### config.mk
export PLATFORM = asap7
export DESIGN_NAME = program_sequencer_flat
export DESIGN_NICKNAME = d
export VERILOG_FILES = /design/src/rtl/program_sequencer_if.sv /design/src/rtl/program_sequencer.sv /design/src/flat_wrapper.sv
export SDC_FILE = /design/constraint.sdc
export NUM_CORES = 1
export LEC_CHECK = 0
export BUFFER_PORTS_ARGS = -buffer_cell BUFx2_ASAP7_75t_R
export CAP_MARGIN = 30
export CORE_AREA = 1 1 5.1 5.3
export CORNER = TC
export DETAILED_ROUTE_END_ITERATION = 8
export DIE_AREA = 0 0 6.1 6.3
export GPL_TIMING_DRIVEN = 0
export PLACE_DENSITY = 0.69
export SYNTH_ARGS = -nofsm -noshare
export SYNTH_HDL_FRONTEND = slang
export SYNTH_SLANG_ARGS = --single-unit
### constraint.sdc
# times in ps, capacitances in fF
create_clock -name clk -period 340 [get_ports clk]
set_input_delay 17 -clock clk [delete_from_list [all_inputs] [get_ports clk]]
set_output_delay 17 -clock clk [all_outputs]
set_load 10 [all_outputs]
### src/rtl/program_sequencer_if.sv
// program_sequencer_if: control inputs and status outputs of the program sequencer.
// The master drives op/flags and the slave (the sequencer) reports pc/sp/halted/stack pulses.
interface program_sequencer_if #(
    parameter int ADDR_W      = 4,
    parameter int STACK_DEPTH = 4
);
    localparam int SP_W = $clog2(STACK_DEPTH + 1);
    logic              en;
    logic [2:0]        op;
    logic [ADDR_W-1:0] target;
    logic              zero_flag;
    logic              carry_flag;
    logic              resume;
    logic [ADDR_W-1:0] pc;
    logic [SP_W-1:0]   sp;
    logic              halted;
    logic              stack_ovf;
    logic              stack_unf;
    modport master (
        output en, op, target, zero_flag, carry_flag, resume,
        input  pc, sp, halted, stack_ovf, stack_unf
    );
    modport slave (
        input  en, op, target, zero_flag, carry_flag, resume,
        output pc, sp, halted, stack_ovf, stack_unf
    );
endinterface

### src/rtl/program_sequencer.sv
// program_sequencer: program counter with jumps, halt/resume and an optional return stack.
// Define SEQ_STACK_EN to build the call/return stack; otherwise CALL acts as JMP and RET as NEXT.
module program_sequencer #(
    parameter int ADDR_W      = 4,
    parameter int STACK_DEPTH = 4
) (
    input logic                clk,
    input logic                rst_n,
    program_sequencer_if.slave bus
);
    localparam int SP_W = $clog2(STACK_DEPTH + 1);
    localparam logic [2:0] OP_NEXT = 3'b000;
    localparam logic [2:0] OP_JMP  = 3'b001;
    localparam logic [2:0] OP_JZ   = 3'b010;
    localparam logic [2:0] OP_JC   = 3'b011;
    localparam logic [2:0] OP_CALL = 3'b100;
    localparam logic [2:0] OP_RET  = 3'b101;
    localparam logic [2:0] OP_HALT = 3'b110;
    logic [ADDR_W-1:0] pc_q, pc_d, pc_inc;
    logic              halted_q, halted_d;
    assign pc_inc = pc_q + 1'b1;
`ifdef SEQ_STACK_EN
    logic [SP_W-1:0]   sp_q, sp_d;
    logic              ovf_q, ovf_d, unf_q, unf_d, push, full, empty;
    logic [ADDR_W-1:0] stack_q [STACK_DEPTH];
    logic [ADDR_W-1:0] top;
    assign full  = sp_q == SP_W'(STACK_DEPTH);
    assign empty = sp_q == '0;
    // Decoded read of entry sp-1 avoids indexing the array with the wider sp value.
    always_comb begin
        top = '0;
        for (int i = 0; i < STACK_DEPTH; i++)
            if (sp_q == SP_W'(i + 1)) top = stack_q[i];
    end
`endif
    always_comb begin
        pc_d     = pc_q;
        halted_d = halted_q;
`ifdef SEQ_STACK_EN
        sp_d  = sp_q;
        ovf_d = 1'b0;
        unf_d = 1'b0;
        push  = 1'b0;
`endif
        if (bus.en && halted_q) begin
            halted_d = !bus.resume;
            pc_d     = bus.resume ? pc_inc : pc_q;
        end else if (bus.en) begin
            case (bus.op)
                OP_NEXT: pc_d = pc_inc;
                OP_JMP:  pc_d = bus.target;
                OP_JZ:   pc_d = bus.zero_flag ? bus.target : pc_inc;
                OP_JC:   pc_d = bus.carry_flag ? bus.target : pc_inc;
`ifdef SEQ_STACK_EN
                OP_CALL: begin
                    push  = !full;
                    sp_d  = full ? sp_q : sp_q + 1'b1;
                    pc_d  = full ? pc_inc : bus.target;
                    ovf_d = full;
                end
                OP_RET: begin
                    sp_d  = empty ? sp_q : sp_q - 1'b1;
                    pc_d  = empty ? pc_inc : top;
                    unf_d = empty;
                end
`else
                OP_CALL: pc_d = bus.target;
                OP_RET:  pc_d = pc_inc;
`endif
                OP_HALT: halted_d = 1'b1;
                default: ;
            endcase
        end
    end
    always_ff @(posedge clk or negedge rst_n) begin
        if (!rst_n) begin
            pc_q     <= '0;
            halted_q <= 1'b0;
        end else begin
            pc_q     <= pc_d;
            halted_q <= halted_d;
        end
    end
    assign bus.pc     = pc_q;
    assign bus.halted = halted_q;
`ifdef SEQ_STACK_EN
    always_ff @(posedge clk or negedge rst_n) begin
        if (!rst_n) begin
            sp_q  <= '0;
            ovf_q <= 1'b0;
            unf_q <= 1'b0;
        end else begin
            sp_q  <= sp_d;
            ovf_q <= ovf_d;
            unf_q <= unf_d;
        end
    end
    // Return addresses are deliberately not reset; entries above sp are never read.
    always_ff @(posedge clk) begin
        for (int i = 0; i < STACK_DEPTH; i++)
            if (push && sp_q == SP_W'(i)) stack_q[i] <= pc_inc;
    end
    assign bus.sp        = sp_q;
    assign bus.stack_ovf = ovf_q;
    assign bus.stack_unf = unf_q;
`else
    assign bus.sp        = SP_W'(0);
    assign bus.stack_ovf = 1'b0;
    assign bus.stack_unf = 1'b0;
`endif
endmodule
### src/flat_wrapper.sv
// flat-port wrapper written by rule: the top's interface ports become plain ports
module program_sequencer_flat 
#(
    parameter int ADDR_W      = 4,
    parameter int STACK_DEPTH = 4
)
  (clk, rst_n, bus_en, bus_op, bus_target, bus_zero_flag, bus_carry_flag, bus_resume, bus_pc, bus_sp, bus_halted, bus_stack_ovf, bus_stack_unf);
  program_sequencer_if #(.ADDR_W(ADDR_W), .STACK_DEPTH(STACK_DEPTH)) bus_i ();
  input logic clk;
  input logic rst_n;
  input wire logic [$bits(bus_i.en)-1:0] bus_en;
  input wire logic [$bits(bus_i.op)-1:0] bus_op;
  input wire logic [$bits(bus_i.target)-1:0] bus_target;
  input wire logic [$bits(bus_i.zero_flag)-1:0] bus_zero_flag;
  input wire logic [$bits(bus_i.carry_flag)-1:0] bus_carry_flag;
  input wire logic [$bits(bus_i.resume)-1:0] bus_resume;
  output wire logic [$bits(bus_i.pc)-1:0] bus_pc;
  output wire logic [$bits(bus_i.sp)-1:0] bus_sp;
  output wire logic [$bits(bus_i.halted)-1:0] bus_halted;
  output wire logic [$bits(bus_i.stack_ovf)-1:0] bus_stack_ovf;
  output wire logic [$bits(bus_i.stack_unf)-1:0] bus_stack_unf;
  assign bus_i.en = bus_en;
  assign bus_i.op = bus_op;
  assign bus_i.target = bus_target;
  assign bus_i.zero_flag = bus_zero_flag;
  assign bus_i.carry_flag = bus_carry_flag;
  assign bus_i.resume = bus_resume;
  assign bus_pc = bus_i.pc;
  assign bus_sp = bus_i.sp;
  assign bus_halted = bus_i.halted;
  assign bus_stack_ovf = bus_i.stack_ovf;
  assign bus_stack_unf = bus_i.stack_unf;
  program_sequencer #(.ADDR_W(ADDR_W), .STACK_DEPTH(STACK_DEPTH)) u_core (.clk(clk), .rst_n(rst_n), .bus(bus_i));
endmodule
### asap7_excerpts/config.mk
# Excerpt of asap7/config.mk
# A value set with ?= is a default, which the design's own settings replace.
export DONT_USE_CELLS          = *x1p*_ASAP7* *xp*_ASAP7*
export DONT_USE_CELLS          += SDF* ICG*
export IO_PLACER_H             ?= M4
export IO_PLACER_V             ?= M5
export MIN_ROUTING_LAYER       ?= M2
export MIN_CLK_ROUTING_LAYER   ?= M4
export MAX_ROUTING_LAYER       ?= M7
### asap7_excerpts/tech.lef
# Excerpt of asap7/lef/asap7_tech_1x_201209.lef
LAYER M1
  TYPE ROUTING ;
  DIRECTION VERTICAL ;
  PITCH 0.036 ;
  WIDTH 0.018 ;
END M1
LAYER M2
  TYPE ROUTING ;
  DIRECTION HORIZONTAL ;
  WIDTH 0.018 ;
  PITCH 0.045 0.036 ;
END M2
LAYER M3
  TYPE ROUTING ;
  DIRECTION VERTICAL ;
  PITCH 0.036 ;
  WIDTH 0.018 ;
END M3
LAYER M4
  TYPE ROUTING ;
  DIRECTION HORIZONTAL ;
  PITCH 0.048 ;
  WIDTH 0.024 ;
END M4
LAYER M5
  TYPE ROUTING ;
  DIRECTION VERTICAL ;
  PITCH 0.048 ;
  WIDTH 0.024 ;
END M5
LAYER M6
  TYPE ROUTING ;
  DIRECTION HORIZONTAL ;
  PITCH 0.064 ;
  WIDTH 0.032 ;
END M6
LAYER M7
  TYPE ROUTING ;
  DIRECTION VERTICAL ;
  PITCH 0.064 ;
  WIDTH 0.032 ;
  TYPE ROUTING ;
  DIRECTION VERTICAL ;
END M7
# Excerpt of asap7/lef/asap7sc7p5t_28_R_1x_220121a.lef
SITE asap7sc7p5t
  CLASS CORE ;
  SIZE 0.054 BY 0.270 ;
END asap7sc7p5t
### asap7_excerpts/setRC.tcl
# Excerpt of asap7/setRC.tcl
# kohm/um and fF/um, for estimates until the routed wires are extracted.
set_layer_rc -layer M2 -resistance 4.62311E-02 -capacitance 1.84542E-01
set_layer_rc -layer M3 -resistance 3.63251E-02 -capacitance 1.53955E-01
set_layer_rc -layer M4 -resistance 2.03083E-02 -capacitance 1.89434E-01
set_layer_rc -layer M5 -resistance 1.93005E-02 -capacitance 1.71593E-01
set_layer_rc -layer M6 -resistance 1.18619E-02 -capacitance 1.76146E-01
set_layer_rc -layer M7 -resistance 1.25311E-02 -capacitance 1.47030E-01
set_wire_rc -signal -resistance 3.23151E-02 -capacitance 1.73323E-01
set_wire_rc -clock -resistance 5.13971E-02 -capacitance 1.44549E-01
### asap7_excerpts/cells.lib
/* Parts of the Liberty data used for synthesis and timing (excerpt, values as in the source). It
   holds, for a selection of cell families, the type with the most total area after synthesis of run
   1. Some cells of the worst setup path after layout of run 1 are included. Some of that path's
   arcs have their delay table, with only the index points near the path's slews and loads. The
   other tables are samples, cut to their first index points. All files have the units and
   conditions of the first. Other cells, attributes and tables are omitted. */
/* asap7/lib/NLDM/asap7sc7p5t_AO_RVT_TT_nldm_211120.lib.gz */
library (asap7sc7p5t_AO_RVT_TT_nldm_211120) {
  delay_model : table_lookup;
  capacitive_load_unit (1,ff);
  leakage_power_unit : "1pW";
  time_unit : "1ps";
  voltage_unit : "1V";
  nom_temperature : 25;
  nom_voltage : 0.7;
  operating_conditions (PVT_0P7V_25C) {
    process : 1;
    temperature : 25;
    voltage : 0.7;
  }
  lu_table_template (delay_template_7x7_x1) {
    variable_1 : input_net_transition;
    variable_2 : total_output_net_capacitance;
  }
  cell (AO21x1_ASAP7_75t_R) {
    area : 0.08748;
    pin (Y) {
      direction : output;
      function : "(A1 * A2) + (B)";
      max_capacitance : 46.08;
      timing () {
        related_pin : "A2";
        timing_sense : positive_unate;
        timing_type : combinational;
        cell_fall (delay_template_7x7_x1) {
          index_1 ("5, 10, 20, 40");
          index_2 ("0.72, 1.44");
          values ( \
            "18.8993, 21.9158", \
            "20.3209, 23.341", \
            "23.3386, 26.3504", \
            "28.2761, 31.4172" \
          );
        }
      }
    }
    pin (A1) {
      direction : input;
      capacitance : 0.556025;
    }
    pin (A2) {
      direction : input;
      capacitance : 0.57002;
    }
    pin (B) {
      direction : input;
      capacitance : 0.570737;
    }
  }
}
/* asap7/lib/NLDM/asap7sc7p5t_OA_RVT_TT_nldm_211120.lib.gz */
library (asap7sc7p5t_OA_RVT_TT_nldm_211120) {
  cell (OA211x2_ASAP7_75t_R) {
    area : 0.11664;
    leakage_power () {
      value : 158.446;
    }
    pin (Y) {
      direction : output;
      function : "(A1 * B * C) + (A2 * B * C)";
      max_capacitance : 92.16;
    }
    pin (A1) {
      direction : input;
      capacitance : 0.488092;
    }
    pin (A2) {
      direction : input;
      capacitance : 0.516908;
    }
    pin (B) {
      direction : input;
      capacitance : 0.393812;
    }
    pin (C) {
      direction : input;
      capacitance : 0.404454;
    }
  }
}
/* asap7/lib/NLDM/asap7sc7p5t_SEQ_RVT_TT_nldm_220123.lib */
library (asap7sc7p5t_SEQ_RVT_TT_nldm_220123) {
  lu_table_template (delay_template_7x7) {
    variable_1 : input_net_transition;
    variable_2 : total_output_net_capacitance;
  }
  power_lut_template (passive_power_template_7x1) {
    variable_1 : input_transition_time;
  }
  cell (DFFASRHQNx1_ASAP7_75t_R) {
    area : 0.37908;
    leakage_power () {
      value : 288.555;
    }
    pin (QN) {
      direction : output;
      function : "IQN";
      max_capacitance : 46.08;
      timing () {
        related_pin : "CLK";
        timing_sense : non_unate;
        timing_type : rising_edge;
        cell_fall (delay_template_7x7) {
          index_1 ("10, 20");
          index_2 ("2.88, 5.76");
          values ( \
            "68.9454, 82.3745", \
            "72.3062, 85.7377" \
          );
        }
      }
    }
    pin (CLK) {
      direction : input;
      capacitance : 0.462899;
      internal_power () {
        when : "(!D * !RESETN * !SETN * !QN)";
        rise_power (passive_power_template_7x1) {
          index_1 ("5, 10");
          values ( \
            "0.267014, 0.264108" \
          );
        }
      }
    }
    pin (D) {
      direction : input;
      capacitance : 0.561679;
    }
    pin (RESETN) {
      direction : input;
      capacitance : 0.73979;
    }
    pin (SETN) {
      direction : input;
      capacitance : 1.07945;
    }
    ff (IQN,IQNN) {
      clear : "!SETN";
      clocked_on : "CLK";
      next_state : "!D";
      preset : "!RESETN";
    }
  }
}
/* asap7/lib/NLDM/asap7sc7p5t_SIMPLE_RVT_TT_nldm_211120.lib.gz */
library (asap7sc7p5t_SIMPLE_RVT_TT_nldm_211120) {
  lu_table_template (delay_template_7x7_x1) {
    variable_1 : input_net_transition;
    variable_2 : total_output_net_capacitance;
  }
  cell (AND3x1_ASAP7_75t_R) {
    area : 0.08748;
    pin (Y) {
      direction : output;
      function : "(A * B * C)";
      max_capacitance : 46.08;
      timing () {
        related_pin : "A";
        timing_sense : positive_unate;
        timing_type : combinational;
        cell_fall (delay_template_7x7_x1) {
          index_1 ("40, 80, 160");
          index_2 ("1.44, 2.88, 5.76");
          values ( \
            "26.3348, 31.3535, 40.8428", \
            "32.7589, 37.8929, 47.4787", \
            "41.2183, 46.6015, 56.2347" \
          );
        }
      }
    }
    pin (A) {
      direction : input;
      capacitance : 0.589755;
    }
    pin (B) {
      direction : input;
      capacitance : 0.553015;
    }
    pin (C) {
      direction : input;
      capacitance : 0.55229;
    }
  }
  cell (OR2x2_ASAP7_75t_R) {
    area : 0.08748;
    pin (Y) {
      direction : output;
      function : "(A) + (B)";
      max_capacitance : 92.16;
      timing () {
        related_pin : "A";
        timing_sense : positive_unate;
        timing_type : combinational;
        cell_fall (delay_template_7x7_x1) {
          index_1 ("20, 40");
          index_2 ("2.88, 5.76");
          values ( \
            "30.695, 36.3814", \
            "35.3714, 41.1203" \
          );
        }
      }
    }
    pin (A) {
      direction : input;
      capacitance : 0.506717;
    }
    pin (B) {
      direction : input;
      capacitance : 0.520764;
    }
  }
  cell (OR3x1_ASAP7_75t_R) {
    area : 0.08748;
    leakage_power () {
      value : 98.7865;
    }
    pin (Y) {
      direction : output;
      function : "(A) + (B) + (C)";
      max_capacitance : 46.08;
    }
    pin (A) {
      direction : input;
      capacitance : 0.591509;
    }
    pin (B) {
      direction : input;
      capacitance : 0.553062;
    }
    pin (C) {
      direction : input;
      capacitance : 0.553348;
    }
  }
}
# [Yosys cells after proc, flatten, opt, wreduce, memory -nomap -nowiden]
# Cells that the tools add are included.
[totals] reg_bits=5 inputBits=13 word_cells=29
[op_classes] n_eq_ne=7 muxes=9 add_sub_neg=1 reduce_logical=10
[ops] operator="4-bit two-way mux" count=5
[ops] operator="4-bit one-hot mux with 4 select lines" count=1
[ops] operator="3-bit equality test, second input constant" count=3
[ops] operator="3-bit by 2-bit equality test with 1-bit output, second input constant" count=2
[ops] operator="5-bit nonzero test" count=1
[ops] operator="4-bit by 1-bit adder with 4-bit output, second input constant" count=1
[ops] operator="2-bit nonzero test" count=2
[ops] operator="2-bit OR reduction" count=2
[ops] operator="3-bit by 1-bit equality test with 1-bit output, second input constant" count=1
[ops] operator="3-bit zero test" count=1
[ops] operator="1-bit two-way mux" count=3
[ops] operator="3-bit AND reduction" count=1
[ops] operator="2-bit != test, second input constant" count=1
[ops] operator="2-bit AND reduction" count=1
[ops] operator="1-bit logical AND" count=1
[ops] operator="1-bit zero test" count=1

# [Logic depth before layout (Yosys ltp)]
# Gate-level depths: netlist of run 1.
[logic_depth] depth_word=5 mapped_depth=5

# [Worst setup path before layout of run 1]
# Ideal clock, no wire load.
[synth_path] path_type="register to register" from="register u_core.pc_q[0], in the netlist u_core.bus.pc[0]" to="register u_core.pc_q[2], in the netlist u_core.bus.pc[2]" synth_period_minus_slack_ps=224.3 slack_ps=115.7 stages_incl_launch_ff=5 required_time_ps=318.2 t_arrival_ps=202.5 cell_sequence="DFFASRHQNx1 > INVx1 > AO21x1 > AO21x1 > OA211x2"
[synth_via] elab_chain_cells=5
[synth_lines] item="start, declared" line_no="program_sequencer.sv:19" rtl="logic [ADDR_W-1:0] pc_q, pc_d, pc_inc;"
[synth_lines] item="start signal, assigned" line_no="program_sequencer.sv:80" rtl="pc_q <= pc_d;"
[synth_lines] item="4-bit by 1-bit adder with 4-bit output (*)" line_no="program_sequencer.sv:21" rtl="assign pc_inc = pc_q + 1'b1;"
[synth_lines] item="4-bit two-way mux (on tied branches)" line_no="program_sequencer.sv:52, program_sequencer.sv:53"
[synth_lines] item="4-bit one-hot mux with 4 select lines" line_no="program_sequencer.sv:49" rtl="case (bus.op)"
[synth_lines] item="4-bit two-way mux" line_no="program_sequencer.sv:48" rtl="end else if (bus.en) begin"
[synth_lines] item="4-bit two-way mux (*)" line_no="program_sequencer.sv:45" rtl="if (bus.en && halted_q) begin"
# Every way passes the cells marked *; elsewhere a longest branch is shown, timed or not. The select of a mux whose other input is x is not followed.
# A chain may end at the register's enable or synchronous reset.

# [Worst setup path in the final report of run 1]
[layout_path] from="register u_core.halted_q, in the netlist u_core.bus.halted" to="register u_core.pc_q[1], in the netlist u_core.bus.pc[1]"
[layout_via] elab_chain_cells=3
[layout_lines] item="start, declared" line_no="program_sequencer.sv:20" rtl="logic halted_q, halted_d;"
[layout_lines] item="start signal, assigned" line_no="program_sequencer.sv:81" rtl="halted_q <= halted_d;"
[layout_lines] item="1-bit logical AND (*)" line_no="program_sequencer.sv:45"
[layout_lines] item="5-bit nonzero test (no line) (tied with other cells)"
[layout_lines] item="3-bit AND reduction (no line)"
# Every way passes the cells marked *; elsewhere a longest branch is shown, timed or not.

# [Cells and area after synthesis of run 1, for the excerpt's cell types]
[synth_cell_usage] lib_cell="DFFASRHQNx1" count=5 total_area_um2=1.895
[synth_cell_usage] lib_cell="OR3x1" count=9 total_area_um2=0.787
[synth_cell_usage] lib_cell="OA211x2" count=6 total_area_um2=0.700
[synth_cell_usage] lib_cell="AO21x1" count=5 total_area_um2=0.437
[synth_cell_usage] lib_cell="AND3x1" count=1 total_area_um2=0.087
[synth_cell_usage] lib_cell="OR2x2" count=1 total_area_um2=0.087
[synth_cell_usage] lib_cell="types not in the excerpt (11)" count=33 total_area_um2=2.479
[synth_cell_usage] lib_cell="total" count=60 total_area_um2=6.474

# [Slew, load and delay along the final worst setup path of run 1]
# Extracted parasitics: loads include the wires, and delays are computed at the effective capacitance, not at the whole load.
[layout_launch] path_type="register to register" launch_clk_at_ps=35.4
[layout_arcs] lib_cell="DFFASRHQNx1" arc="CLK->QN" edge_in_out="rise->fall" input_wire_delay_ps=0.0 in_slew_ps=11.9 fanout=5 load_fF=3.96 cell_delay_ps=74.3 out_arrival_ps=109.7
[layout_arcs] lib_cell="AND3x1" arc="A->Y" edge_in_out="fall->fall" input_wire_delay_ps=0.6 in_slew_ps=47.1 fanout=3 load_fF=2.34 cell_delay_ps=30.5 out_arrival_ps=140.9
[layout_arcs] lib_cell="OR2x2" arc="A->Y" edge_in_out="fall->fall" input_wire_delay_ps=0.2 in_slew_ps=20.2 fanout=5 load_fF=3.40 cell_delay_ps=31.7 out_arrival_ps=172.8
[layout_arcs] lib_cell="OR3x1" arc="C->Y" edge_in_out="fall->fall" input_wire_delay_ps=0.3 in_slew_ps=18.4 fanout=1 load_fF=0.72 cell_delay_ps=30.8 out_arrival_ps=203.8
[layout_arcs] lib_cell="AO21x1" arc="A2->Y" edge_in_out="fall->fall" input_wire_delay_ps=0.1 in_slew_ps=12.7 fanout=1 load_fF=0.51 cell_delay_ps=20.2 out_arrival_ps=224.2
[layout_arcs] lib_cell="OA211x2" arc="B->Y" edge_in_out="fall->fall" input_wire_delay_ps=0.0 in_slew_ps=8.4 fanout=1 load_fF=0.81 cell_delay_ps=34.5 out_arrival_ps=258.7
[layout_capture] t_arrival_ps=258.8 required_time_ps=370.0 slack_ps=111.2

==> impl_metrics.ini, run 1 <==
[sta]
tightest_slew_ps = 52.8
post-route-period-util_pct = 67.3
rsz0062_at_grt = no
final.setup.tns_ps = 0
fin_ws_ps = 111
finalSetupViolations = 0
skew_ps = 1.73
fin_crit_ps = 229
relSlewSlack_pct = 83.5
hold_viol_final = 0
slew_violations = 0
fmax_ghz = 4.37

[clock_tree]
cts.sinks = 5
cts_max_level = 1
cts_buffers = 3
cts_root_buf = BUFx2
cts_tree = built
clk_latency_ps = 36
clkTransAtPathRegs_ps = 13
cts_max_path_buffers = 2

[setup_path]
critPathCaptureType = flip-flop
crit_type = reg -> reg
cp.arrival_ps = 259
critPathMaxStageDelay_ps = 74
crit_slowest_cell = DFFASRHQNx1
cp_cell_sequence = AND3x1 -> OR2x2 -> OR3x1 -> AO21x1 -> OA211x2
crit_required_ps = 370
cp_top_family = simple AND/OR/NAND/NOR gates
critPathBufInv = 0
cp-start-kind = flip-flop
path_max_fanout = 5

[place]
placed_area_um2 = 8.94
post-place-ws_ps = 114
portBuffers = 17
place_hpwl_um = 112
gp_congestion = 0.488

[power_and_ir_drop]
leakagePower_nw = 6.32
ir_worst_vdd_mv = 3.80
powerDensity_nw_per_um2 = 16200

[final_layout]
multi_input_area_um2 = 3.65
regArea_um2 = 1.90
drive_above_1_share_pct = 45.1
finalNetCount = 105
fillers = 108
syn2layout_area_growth_pct = 44.8
fin_area_um2 = 9.37
antennaDiodeCount = 0

[synthesis]
synth_seq_cells = 5
synth_ff_type = DFFASRHQNx1
synth-async-reset-ratio_pct = 100
syn_area_um2 = 6.47
synthTopCellsByCount = INVx1 (11), OR3x1 (9), OA211x2 (6)
synth_most_common_cell = INVx1
ys_types = 17
syn_inst = 60
ys_warn_count = 1
post-synth-top-area-cell = DFFASRHQNx1
synth.top_cell.area_share_pct = 29.3
yosys-top-cells-area = DFFASRHQNx1 (29%), OR3x1 (12%), OA211x2 (11%)
syn_area_per_cell_um2 = 0.108
yosysSeqAreaShare_pct = 29.3

[route]
wl_um = 132
drt_drc_violations_left = 0
wl_per_cell_um = 1.09
drtPass1Iterations = 2
post_drt_via_cell_ratio = 5.08
drt-initial-drc-count = 10
final_antenna_net_count = 0
vias = 615

[floorplan]
fp.dieH_um = 6.30
start_util_pct = 39.5
core-area_um2 = 16.4
rows = 15
die_area_um2 = 38.4
dieWidth_um = 6.10
io-pin-count = 23

[global_route]
grt_usage_pct = 4.76
grt_max_degree = 7
grt_pass1_vias = 595
overflow = 0
grt_pass1_wl_um = 227

[status]
status = completed

[worst_hold_path]
hp-class = in -> async

[job]
max-cap-violations = 0
-- timing repair --
item | 4_1_cts | 5_1_grt
hold endpoints to repair | 5 | 0
resized for setup | 0 | 0
setup buffers | 0 | 0
hold buffers | 2 | 0
-- metrics by stage --
step                      util [%]  power, mW  hold slack (ps)  instances
final                         57.2      0.152             4.40        121
after global routing          57.2      0.157             4.59        121
after CTS                     57.2      0.152             4.29        121
after detailed placement      54.5      0.133             13.2        115
after global placement        54.5      0.133             13.5        115
after floorplan                  -      0.115            -4.16         68
-- kinds of logic (layout without fill, tap and decap cells) --
family,after synthesis,in the layout,share of synthesized area [%]
compound gates,20,20,32.9
simple gates,17,17,23.4
buf+inv,16,39,13.1
flops,5,5,29.3
other cells,2,10,1.35
-- final cells by class --
cell class | count | area share (%)
multi-input cells | 37 | 38.9
flip-flops and latches | 5 | 20.2
repair buffers | 19 | 14.8
well taps | 30 | 9.33
inverters | 11 | 5.13
tie cells | 10 | 4.67
plain buffers | 5 | 3.89
clock buffers | 4 | 3.11
-- state kept, by name (all words and copies together) (netlist names) --
name and cells:
u_core.bus.pc 4, u_core.bus.halted 1
-- path summary, 6_finish.rpt --
path | slack, ps | from | cells past startpoint | endpoint
setup / recovery | 111 | u_core.bus.halted | 5 | u_core.bus.pc[1]
hold / removal | 4 | rst_n | 3 | u_core.bus.pc[3]
setup reg to reg | 111 | u_core.bus.halted | 5 | u_core.bus.pc[1]
hold reg to reg | 70 | u_core.bus.pc[0] | 1 | u_core.bus.pc[0]
max in group asynchronous | 320 | rst_n | 3 | u_core.bus.halted
min in group clk | 24 | bus_target[0] | 4 | u_core.bus.pc[0]
-- power breakdown --
| group | switching (mW) | internal, mW |
|---|---|---|
| clock | 0.00727 | 0.0118 |
| sequential | 0.0103 | 0.0299 |
| combinational | 0.0597 | 0.0330 |
| total | 0.0772 | 0.0747 |
-- placed cells by master (no fill, tap or decap), types with 3 or more instances in the layout --
master / count
OA211x2: 6
TIELOx1: 5
OAI21x1: 4
DFFASRHQNx1: 5
BUFx2: 28
OA21x2: 4
NAND2x1: 3
INVx1: 11
OR3x1: 9
TIEHIx1: 5
AO21x1: 5
-- layer usage --
layer	share of wire [%]	wire length [um]	global-route usage, %	vias up
M7	0	0	0	-
M6	0	0	0	0
M5	5.3	7	2.29	0
M4	19	25	4.93	11
M3	44	58	8.06	46
M2	31	41	8.66	307
M1	-	-	-	251
-- worst register-to-register path, stage delays in order (launching register included) --
cell and delay, ps:
DFFASRHQNx1 74, AND3x1 31, OR2x2 32, OR3x1 31, AO21x1 20, OA211x2 35
No activity file was read; power rests on OpenSTA's default activity.
==> run 2, diff against run 1 <==
clock period = 220 ps   (was 340 ps; I/O delays follow)
==> run 2 against run 1 <==
Net effect:
- the run now ends with negative setup slack unresolved
- critical path type unchanged
- register-to-register slack got worse by 110 ps
- fmax rose by 3.7%
- die area unchanged
- largest cell class unchanged
==> impl_metrics.ini, run 2 (same netlist as run 1, synthesis figures left out) <==
[status]
status = finished with violations
violations = negative setup slack

[clock_tree]
cts_max_path_buffers = 2
cts.sinks = 5
clkTransAtPathRegs_ps = 12
cts_buffers = 3
cts_tree = built
cts_root_buf = BUFx2
cts_max_level = 1
clk_latency_ps = 35

[place]
portBuffers = 17
place_hpwl_um = 114
gp_congestion = 0.500

[setup_path]
cp.arrival_ps = 250
reg2regPathDepth = 6
r2r_end = u_core.bus.pc[3]
rrSetupSlack_ps = -0.6
crit_required_ps = 249
cp-start-kind = flip-flop
critPathCaptureType = flip-flop
path_max_fanout = 5
r2r-start = u_core.bus.halted
crit_type = reg -> reg

[route]
post_drt_via_cell_ratio = 4.91
drt-initial-drc-count = 2
drt_drc_violations_left = 0
wl_per_cell_um = 1.05
drtPass1Iterations = 2
vias = 614
dr_wl_m4_um = 22
drt-m2-wl_um = 39
final_antenna_net_count = 0
wl_um = 131
top_layer_used = M5
dr_wl_m3_um = 59

[floorplan]
io-pin-count = 23
die_area_um2 = 38.4
rows = 15
dieWidth_um = 6.10
core-area_um2 = 16.4
fp.dieH_um = 6.30
start_util_pct = 39.5

[sta]
fin_crit_ps = 221
tightest_slew_ps = 57.0
hold_viol_final = 0
fmax_ghz = 4.53
rsz0062_at_grt = yes
skew_ps = 1.34
post-route-period-util_pct = 100
relSlewSlack_pct = 82.2
finalSetupViolations = 2
fin_ws_ps = -0.586
slew_violations = 0

[final_layout]
antennaDiodeCount = 0
largest_register_ffs = 4
finalNetCount = 109
drive_above_1_share_pct = 48.4
layout_commonest_cell = BUFx2
syn2layout_area_growth_pct = 50.4
utilization_pct = 59.4
layout_common_cells = BUFx2 (28), INVx1 (10), OR3x1 (9), OA211x2 (6)

[global_route]
grt_pass1_vias = 651
grt_pass1_wl_um = 233
grt_usage_pct = 4.80
grt_max_degree = 7
overflow = 0

[worst_hold_path]
hp-class = in -> async

[power_and_ir_drop]
ir_worst_vdd_mv = 4.86
leakagePower_nw = 6.78
powerDensity_nw_per_um2 = 25200
fin_total_pwr_uw = 246

[job]
max-cap-violations = 0
-- run 2: worst max-delay path: stages (launching register included) --
cell         delay, ps
DFFASRHQNx1         59
BUFx3               24
OAI21x1             14
OR2x2               32
OR3x1               30
AO21x1              20
OA211x2             34
-- run 2: routing by layer --
| layer | track usage [%] | vias to the layer above |
|---|---|---|
| M2 | 7.94 | 308 |
| M5 | 2.07 | 0 |
| M1 | - | 259 |
| M6 | 0 | 0 |
| M7 | 0 | - |
| M3 | 9.03 | 35 |
| M4 | 4.82 | 12 |
-- run 2: where the power goes --
part	leakage [nW]	internal, mW	switching [mW]
Clock	0.273	0.0182	0.0106
Sequential	0.885	0.0462	0.0142
Combinational	5.62	0.0601	0.0963
-- run 2: worst max path at each step --
stage                                  end         startpoint  cells past startpoint  slack (ps)
after floorplan           u_core.bus.pc[2]   u_core.bus.pc[1]                      4         0.4
after global placement    u_core.bus.pc[1]  u_core.bus.halted                      5          -4
after detailed placement  u_core.bus.pc[1]  u_core.bus.halted                      5          -7
after CTS                 u_core.bus.pc[3]  u_core.bus.halted                      6        -0.2
after global routing      u_core.bus.pc[3]  u_core.bus.halted                      6          -7
final                     u_core.bus.pc[3]  u_core.bus.halted                      6        -0.6
-- run 2: final cells by class --
type	count	area [um^2]
Sequential cell	5	1.90
Tap cell	30	0.875
Tie cell	10	0.437
Timing Repair Buffer	23	1.74
Inverter	11	0.496
Fill cell	112	6.66
Clock buffer	4	0.292
Multi-Input combinational cell	37	3.65
Buffer	5	0.365
-- run 2: metrics by stage --
stage / hold slack [ps] / cell area, um^2 / worst slack [ps] / instances / TNS, ps
3_5_place_dp: 7.23 / 8.95 / -6.68 / 115 / -17.8
5_1_grt: 16.8 / 9.74 / -7.15 / 125 / -12.6
4_1_cts: 15.0 / 9.72 / -0.241 / 125 / -0.291
2_1_floorplan: -10.2 / 6.84 / 0.374 / 68 / 0
3_3_place_gp: 7.47 / 8.95 / -4.23 / 115 / -10.4
6_report: 15.2 / 9.74 / -0.586 / 125 / -0.791
-- run 2: what timing repair did --
item | in CTS | in global routing
pin swaps | 4 | 0
setup endpoints to repair | 2 | 3
resized for setup | 0 | 1
endpoints found under the hold margin | 5 | 0
setup buffers | 3 | 0
hold buffers | 3 | 0
cloned | 0 | 0
